==> src/rtl/mac_reduce_pkg.sv <==
// Purpose : shared constants and FSM state type for the mac_reduce32 reduction stage.
// Latency : n/a (declarations only).
// Backpressure: n/a.
package mac_reduce_pkg;

    localparam int NUM_LANES = 32;
    localparam int PROD_W    = 32;
    localparam int TREE_LVLS = 5;
    localparam int SUM_W     = PROD_W + TREE_LVLS;   // 37: one carry bit per tree level

    typedef enum logic {
        IDLE  = 1'b0,
        ACCUM = 1'b1
    } acc_state_t;

endpackage

==> src/rtl/adder_tree32.sv <==
// Purpose : registered 5-level adder tree reducing 32 unsigned products to one 37-bit sum.
// Latency : fixed 5 cycles, {valid,last} sidebands travel with the data.
// Backpressure: none; every cycle advances, invalid beats flow through and are ignored downstream.
//
// Ports:
//   clk_i, rst_i        clock, synchronous active-high reset (clears sideband valids only)
//   in_valid, in_last   sidebands coincident with mul_p
//   mul_p               32 lanes x 32-bit products, lane i at [32i+31:32i]
//   out_valid, out_last sidebands aligned with out_sum
//   out_sum             37-bit lane total
//   any_valid           some sideband valid bit inside the tree is set
module adder_tree32
    import mac_reduce_pkg::*;
(
    input  logic                          clk_i,
    input  logic                          rst_i,
    input  logic                          in_valid,
    input  logic                          in_last,
    input  logic [NUM_LANES*PROD_W-1:0]   mul_p,
    output logic                          out_valid,
    output logic                          out_last,
    output logic [SUM_W-1:0]              out_sum,
    output logic                          any_valid
);

    // Nodes are a heap: node[0] is the root, node[i] has children 2i+1/2i+2.
    // The 16 bottom nodes (INNER..NODES-1) add pairs of leaves. Every node is
    // stored at full SUM_W; upper bits of shallow levels are constant zero.
    localparam int NODES = NUM_LANES - 1;   // 31
    localparam int INNER = NUM_LANES/2 - 1; // 15 nodes fed by other nodes

    logic [SUM_W-1:0]     leaf [NUM_LANES];
    logic [SUM_W-1:0]     node [NODES];
    logic [TREE_LVLS-1:0] vld_sr;
    logic [TREE_LVLS-1:0] lst_sr;

    always_comb begin
        for (int i = 0; i < NUM_LANES; i++) begin
            leaf[i] = SUM_W'(mul_p[i*PROD_W +: PROD_W]);
        end
    end

    always_ff @(posedge clk_i) begin
        for (int i = 0; i < INNER; i++) begin
            node[i] <= node[2*i+1] + node[2*i+2];
        end
        for (int i = INNER; i < NODES; i++) begin
            node[i] <= leaf[2*(i-INNER)] + leaf[2*(i-INNER)+1];
        end
    end

    always_ff @(posedge clk_i) begin
        if (rst_i) begin
            vld_sr <= '0;
            lst_sr <= '0;
        end else begin
            vld_sr <= {vld_sr[TREE_LVLS-2:0], in_valid};
            lst_sr <= {lst_sr[TREE_LVLS-2:0], in_last};
        end
    end

    assign out_sum   = node[0];
    assign out_valid = vld_sr[TREE_LVLS-1];
    assign out_last  = lst_sr[TREE_LVLS-1];
    assign any_valid = |vld_sr;

endmodule

==> src/rtl/mac_reduce32.sv <==
// Purpose : align operand valid/last to the multiplier, reduce 32 products, accumulate per frame, emit one sum per frame.
// Latency : in_valid&in_last at edge k -> out_valid in the cycle after edge k+MUL_LAT+6.
// Backpressure: none; one beat per cycle accepted, out_valid must be consumed unconditionally.
//
// Ports: clk_i/rst_i (sync active-high), in_valid/in_last (operand issue), mul_p (32x32 products,
//        MUL_LAT cycles after issue), out_valid/out_data/out_beats/out_ovf (frame result), busy.
// Optional build macro MAC_REDUCE_SAT_EN: saturate the accumulator and report a sticky
// per-frame overflow on out_ovf; without it the accumulator wraps and out_ovf is 0.
module mac_reduce32
    import mac_reduce_pkg::*;
#(
    parameter int MUL_LAT = 2,
    parameter int ACC_W   = 48,
    parameter int BEAT_W  = 16
) (
    input  logic                          clk_i,
    input  logic                          rst_i,
    input  logic                          in_valid,
    input  logic                          in_last,
    input  logic [NUM_LANES*PROD_W-1:0]   mul_p,
    output logic                          out_valid,
    output logic [ACC_W-1:0]              out_data,
    output logic [BEAT_W-1:0]             out_beats,
    output logic                          out_ovf,
    output logic                          busy
);

    logic v0, l0, align_any;
    logic vt, lt, tree_any;
    logic [SUM_W-1:0] tree_sum;

    // Align: delay {valid,last} so they meet the products of the same beat.
    generate
        if (MUL_LAT == 0) begin : g_no_align
            assign v0        = in_valid;
            assign l0        = in_valid & in_last;
            assign align_any = 1'b0;
        end else begin : g_align
            logic [MUL_LAT-1:0] vld_sr;
            logic [MUL_LAT-1:0] lst_sr;
            always_ff @(posedge clk_i) begin
                if (rst_i) begin
                    vld_sr <= '0;
                    lst_sr <= '0;
                end else begin
                    // Truncating the concat drops the oldest bit, works for MUL_LAT==1 too.
                    vld_sr <= MUL_LAT'({vld_sr, in_valid});
                    lst_sr <= MUL_LAT'({lst_sr, in_valid & in_last});
                end
            end
            assign v0        = vld_sr[MUL_LAT-1];
            assign l0        = lst_sr[MUL_LAT-1];
            assign align_any = |vld_sr;
        end
    endgenerate

    adder_tree32 u_tree (
        .clk_i     (clk_i),
        .rst_i     (rst_i),
        .in_valid  (v0),
        .in_last   (l0),
        .mul_p     (mul_p),
        .out_valid (vt),
        .out_last  (lt),
        .out_sum   (tree_sum),
        .any_valid (tree_any)
    );

    acc_state_t       state;
    logic [ACC_W-1:0] acc;
    logic [BEAT_W-1:0] cnt;
    logic [ACC_W-1:0] sum_ext;
    logic [ACC_W-1:0] acc_next;
    logic [BEAT_W-1:0] cnt_inc;
    logic             emit_pend;   // closing beat was accumulated last edge

    assign sum_ext = ACC_W'(tree_sum);
    assign cnt_inc = (cnt == '1) ? cnt : cnt + BEAT_W'(1);

`ifdef MAC_REDUCE_SAT_EN
    logic [ACC_W:0] acc_wide;
    logic           acc_carry;
    logic           ovf;
    assign acc_wide  = {1'b0, acc} + {1'b0, sum_ext};
    assign acc_carry = acc_wide[ACC_W];
    assign acc_next  = acc_carry ? '1 : acc_wide[ACC_W-1:0];
`else
    assign acc_next  = acc + sum_ext;
`endif

    always_ff @(posedge clk_i) begin
        if (rst_i) begin
            state     <= IDLE;
            acc       <= '0;
            cnt       <= '0;
            emit_pend <= 1'b0;
            out_valid <= 1'b0;
            out_data  <= '0;
            out_beats <= '0;
`ifdef MAC_REDUCE_SAT_EN
            ovf       <= 1'b0;
            out_ovf   <= 1'b0;
`endif
        end else begin
            // Emit register samples the finished acc while the accumulator may
            // already be loading the first beat of the next frame.
            emit_pend <= vt & lt;
            out_valid <= emit_pend;
            if (emit_pend) begin
                out_data  <= acc;
                out_beats <= cnt;
`ifdef MAC_REDUCE_SAT_EN
                out_ovf   <= ovf;
`endif
            end
            if (vt) begin
                case (state)
                    IDLE: begin
                        acc <= sum_ext;
                        cnt <= BEAT_W'(1);
`ifdef MAC_REDUCE_SAT_EN
                        ovf <= 1'b0;
`endif
                    end
                    default: begin
                        acc <= acc_next;
                        cnt <= cnt_inc;
`ifdef MAC_REDUCE_SAT_EN
                        ovf <= ovf | acc_carry;
`endif
                    end
                endcase
                state <= lt ? IDLE : ACCUM;
            end
        end
    end

`ifndef MAC_REDUCE_SAT_EN
    assign out_ovf = 1'b0;
`endif

    assign busy = (state == ACCUM) | align_any | tree_any;

endmodule

==> config.mk <==
export PLATFORM = ihp-sg13g2
export DESIGN_NAME = mac_reduce32
export DESIGN_NICKNAME = d
export VERILOG_FILES = /design/src/rtl/mac_reduce_pkg.sv /design/src/rtl/adder_tree32.sv /design/src/rtl/mac_reduce32.sv
export SDC_FILE = /design/constraint.sdc
export NUM_CORES = 2
export LEC_CHECK = 0
export ABC_AREA = 1
export BUFFER_PORTS_ARGS = -buffer_cell sg13g2_buf_4
export CAP_MARGIN = 15
export CORE_MARGIN = 22
export CORE_UTILIZATION = 50
export CTS_CLUSTER_SIZE = 8
export DETAILED_ROUTE_END_ITERATION = 8
export MAX_ROUTING_LAYER = Metal4
export PLACE_DENSITY_LB_ADDON = 0.15
export RECOVER_POWER = 100
export SLEW_MARGIN = 30
export SYNTH_ARGS = -nofsm -noshare
export SYNTH_HDL_FRONTEND = slang
export SYNTH_HIERARCHICAL = 1
export SYNTH_SLANG_ARGS = --single-unit
==> constraint.sdc <==
create_clock -name clk_i -period 3.3 [get_ports clk_i]
set_clock_uncertainty 0.15 [all_clocks]
set_input_delay 0.99 -clock clk_i [delete_from_list [all_inputs] [get_ports clk_i]]
set_output_delay 0.99 -clock clk_i [all_outputs]
set_load 0.005 [all_outputs]
---- Word level (Yosys, flattened, before mapping) ----
Memories as Yosys holds them, arrays and structs flattened.
Cells that the tools add are included.
word-level totals
  memory bits (writable) .................. 1,147
  register bits ........................... 145
  output and inout bits ................... 67
  memories kept ........................... 1
  input port bits ......................... 1,028
  word-level logic and storage cells ...... 58
cells by class
  add/subtract/negate cells ............... 33
  bitwise operators ....................... 4
  muxes and demuxes ....................... 4
  eq/ne operators ......................... 2
  reductions and logical operators ........ 3
memory list
  name         words  bits a word  rd ports  clocked after memory_dff  write ports  RTL line            RTL
  u_tree.node  31     37           31        0                         31           adder_tree32.sv:33  logic [SUM_W-1:0] node [NODES];
operator list
  kind                     count
  $add A37 B37 Y37         15
  $add A32 B32 Y33         16
  $add A48 B37 Y48         1
  $mux W48                 1
  $mux W16                 2
  $add A16 B1 Y16 const B  1
  $eq A16 B16 Y1 const B   1
  $reduce_or A5 Y1         1
  $and A1 B1 Y1            2
  $ne A2 B2 Y1 const B     1
  $or A1 B1 Y1             2
  $reduce_and A2 Y1        1
  $reduce_or A2 Y1         1
  $mux W1                  1

---- Longest topological paths before layout ----
  depth in word-level cells ............... 3
  mapped depth ............................ 37
  gate-level depth less buffers ........... 37

---- By module ----
Netlist, hierarchy kept.
by module, submodules not included
  module        cells an instance  sequential area each (sq um)  area an instance (sq um)  times used
  adder_tree32  9,742              51,879.1                      127,093.2                 1
  mac_reduce32  977                6,613.5                       13,704.6                  1

---- Worst setup path before layout ----
Ideal clock, no wire load.
  kind .................................... input to register
  from .................................... input port mul_p[928]
  to ...................................... memory u_tree/node[1][511] (netlist name)
  path buffers ............................ 1
  library setup time ...................... 0.118 ns
  path slack .............................. 0.034 ns
  stages on the path ...................... 36
  required time ........................... 3.032 ns
  data arrival time ....................... 2.998 ns
  path through ............................ nand2_1 -> inv_1 -> nor2b_2 -> nand2_1 -> nand2_2 -> nand2_2 -> nand2_2 -> nand3_1 -> nand2_2 -> nand3_1 -> buf_2 -> o21ai_1 -> nand2_1 -> nand2b_2 -> nand2_1 -> nand2_1 -> nand2_1 -> nand2_2 -> nand2_1 -> nand2_1 -> nand2_1 -> nand2_2 -> nand2_1 -> nand2_1 -> nand2_1 -> nand2_2 -> nand2_1 -> nand2_1 -> nand2_1 -> nand2_1 -> nand2_1 -> nand2_1 -> nand3_1 -> nand2_2 -> nand3_1 -> nor2b_1
RTL lines
  item         RTL line            RTL
  from (decl)  mac_reduce32.sv:20  input logic [NUM_LANES*PROD_W-1:0] mul_p,
  to (decl)    adder_tree32.sv:33

==> flow_summary.json <==
{
  "io_pins": 1095,
  "worst_path_max_delay_cell": "xnor2_1",
  "timing.slew.headroom_pct": 78.60,
  "initial_core_util_pct": 50.16,
  "p_leak_nw": 7485,
  "max_freq_mhz": 278.3,
  "hold_class": "reg2reg",
  "tightest_slew_ns": 0.5366,
  "clk_pin_slew_worst_paths_ns": 0.03,
  "synthCells": 10720,
  "ys.warnings.count": 5,
  "grt_max_degree": 17,
  "synth_cell_types": 39,
  "numCtsBuffers": 199,
  "die_w_um": 574.7,
  "start_kind": "input pin",
  "hpwl_um": 262500,
  "power_mw": 59.48,
  "drive_gt1_share_pct": 16.01,
  "slew_viol_final": 0,
  "multiInputGateArea_sq_um": 74150,
  "seq_area_frac_synth_pct": 41.54,
  "drt-initial-drc-count": 3436,
  "grt_pass1_vias": 67700,
  "seq_area_sq_um": 58490,
  "rsz0062_at_grt": "yes",
  "wl_per_cell_um": 22.37,
  "critical_path_arrival_ns": 3.74,
  "fp-row-count": 140,
  "max_stage_delay_ns": 0.13,
  "drc": 0,
  "gp_congestion": 0.7599,
  "cp_max_fo": 2,
  "taps": 0,
  "antenna_cells": 0,
  "endpoint_kind": "flip-flop",
  "finalCritPeriodShare_pct": 108.9,
  "grt_pass1_wl_um": 453400,
  "power_density_nw_per_um2": 329.6,
  "drv_fanout": 1,
  "io_buffer_count": 1093,
  "ctsLongestPathBuffers": 4,
  "drt-total-wl_um": 310000,
  "setup_viol": 15,
  "ys_ff_latch": 1194,
  "route.metal3.wl_um": 129000,
  "area_growth_pct": 28.18,
  "antenna_found_initial": 4,
  "finalHoldViolCount": 0,
  "cts.sinks": 1194,
  "status": "finished with violations",
  "clk_latency_ns": 0.43,
  "ant_nets": 0,
  "cap_viol_max_count": 0,
  "crit_top_cell": "buf_1",
  "crit_type": "in2reg",
  "violations": "fanout limit, setup timing",
  "holdWs_ns": 0.1086,
  "fin_ws_ns": -0.2927,
  "ir_drop_mv": 27.86,
  "synth_area_sq_um": 140800,
  "hold_buffers": 0,
  "cts-root-buf": "buf_16",
  "vias_per_cell": 5.152,
  "layout_min_cycle_time_ns": 3.593,
  "dieArea_sq_um": 330200,
  "metal2Wirelength_um": 163700,
  "globalRouteOverflowTotal": 0,
  "grt.total_usage_pct": 15.94,
  "worstPathRequired_ns": 3.45,
  "metal4_length_um": 17250,
  "synth.avg_cell_area_sq_um": 13.14,
  "fin_nets": 14880,
  "drt_first_pass_iters": 5,
  "fp.dieH_um": 574.7,
  "setup_tns_ns": -1.591,
  "nFillCells": 14440,
  "via_count": 71400,
  "htree_levels": 5,
  "cts_tree": "done",
  "core_sq_um": 280700
}
-- placed cells by master, fill, tap and decap left out, drive strengths merged, types with 6 or more instances in the layout --
cell type	n
nand2b	205
nor4	6
nand3	408
and2	35
tiehi	1194
inv	1180
o21ai	317
a22oi	38
nor2	990
xor2	335
dfrbpq	1194
a21oi	694
nand2	3264
nand3b	8
a21o	19
nor2b	420
a221oi	29
buf	2244
nor3	43
xnor2	643
or2	578
nand4	7
-- synthesized netlist by cell type --
library cell,n,area (sq um)
buf_8,4,94.35
inv_2,13,94.35
a21oi_1,691,6269
nor3_1,41,372.0
nand2b_2,69,1002
or3_1,1,12.70
a22oi_1,38,412.2
a21oi_2,3,43.55
nand2b_1,136,1234
and2_1,35,317.5
xnor2_1,643,9333
buf_2,24,217.7
xor2_1,335,4863
buf_16,1,45.36
nand4_1,7,76.20
nand3b_1,8,101.6
nand2_2,504,5487
dfrbpq_1,1194,58490
nand2_1,2760,20030
nor2b_1,398,3611
buf_1,251,1822
nor2_1,986,7156
a21o_1,19,241.3
buf_4,19,275.8
and3_1,2,25.40
inv_4,1,10.89
or2_2,62,675.0
tielo,1,7.258
or4_1,1,14.52
o21ai_1,317,2876
or2_1,516,4681
a221oi_1,29,420.9
inv_1,1166,6347
nand3_1,408,3701
nor2_2,4,43.55
nor2b_2,22,279.4
nor3_2,2,32.66
tiehi,2,14.52
nor4_1,6,65.32
-- flip-flops by register name, summed over array words and instances, names as in the netlist --
signal and cells:
out_valid 1, emit_pend 1, u_tree/vld_sr 5, g_align.lst_sr 2, g_align.vld_sr 2, out_beats 16
out_data 48, cnt 16, u_tree/node 1049, state 1, acc 48, u_tree/lst_sr 5
-- metal layers --
layer   up-vias  track usage, %  part of all wire (%)
Metal3     2124           18.02                    42
Metal5        -               -                     0
Metal4        0          0.6931                   5.6
Metal1    38910               -                     -
Metal2    30370           28.59                    53
-- critical path, delay by kind of cell --
family                 cells  cell delay (ns)
XOR/XNOR                   2             0.23
buffers and inverters     33             2.40
AND/OR/NAND/NOR            2             0.13
-- stage by stage --
stage,utilization (%),std cells,instance area [sq um],worst slack (ns)
2_1_floorplan,-,11910,149500,0.03403
3_3_place_gp,59.77,13370,167800,-0.5465
3_5_place_dp,59.77,13370,167800,-0.5470
4_1_cts,63.16,13580,177300,0.005789
5_1_grt,64.30,13860,180500,-0.3196
6_report,64.30,13860,180500,-0.2927
-- worst paths after layout --
check	start	end	slack, ns	cells after the start
min	u_tree/node[0][444]$_DFF_P_	u_tree/node[0][185]$_DFF_P_	0.11	1
max	mul_p[545]	u_tree/node[1][261]$_DFF_P_	-0.29	37
max reg2reg	u_tree/node[1][148]$_DFF_P_	u_tree/node[0][364]$_DFF_P_	0.26	32
min reg2reg	u_tree/node[0][444]$_DFF_P_	u_tree/node[0][185]$_DFF_P_	0.11	1
-- power by group --
part / total [mW] / switching, mW / internal (mW)
Sequential: 27.4 / 1.52 / 25.9
Combinational: 18.3 / 10.4 / 7.91
Clock: 13.8 / 4.50 / 9.25
-- kinds of logic after synthesis --
group,count (synthesis),synth area share (%)
other,3,0.01546
xor gates and xnor gates,978,10.08
DFF,1194,41.54
and+or+nand+nor,5968,34.74
buffers and inverters,1479,6.326
AOI/OAI and AO/OA,1097,7.289
-- cell type report --
class / count / area share (%)
tie: 1195 / 4.806
clock buffer: 210 / 5.278
multi-input combinational: 8043 / 41.09
inverter: 1180 / 3.584
timing repair buffer: 2035 / 12.84
sequential: 1194 / 32.41
-- repair_timing --
| action | 4_1_cts | 5_1_grt |
|---|---|---|
| setup buffers | 0 | 286 |
| gates resized for setup | 0 | 270 |
| setup endpoints to repair | 0 | 111 |
(Power assumes the default switching activity.)
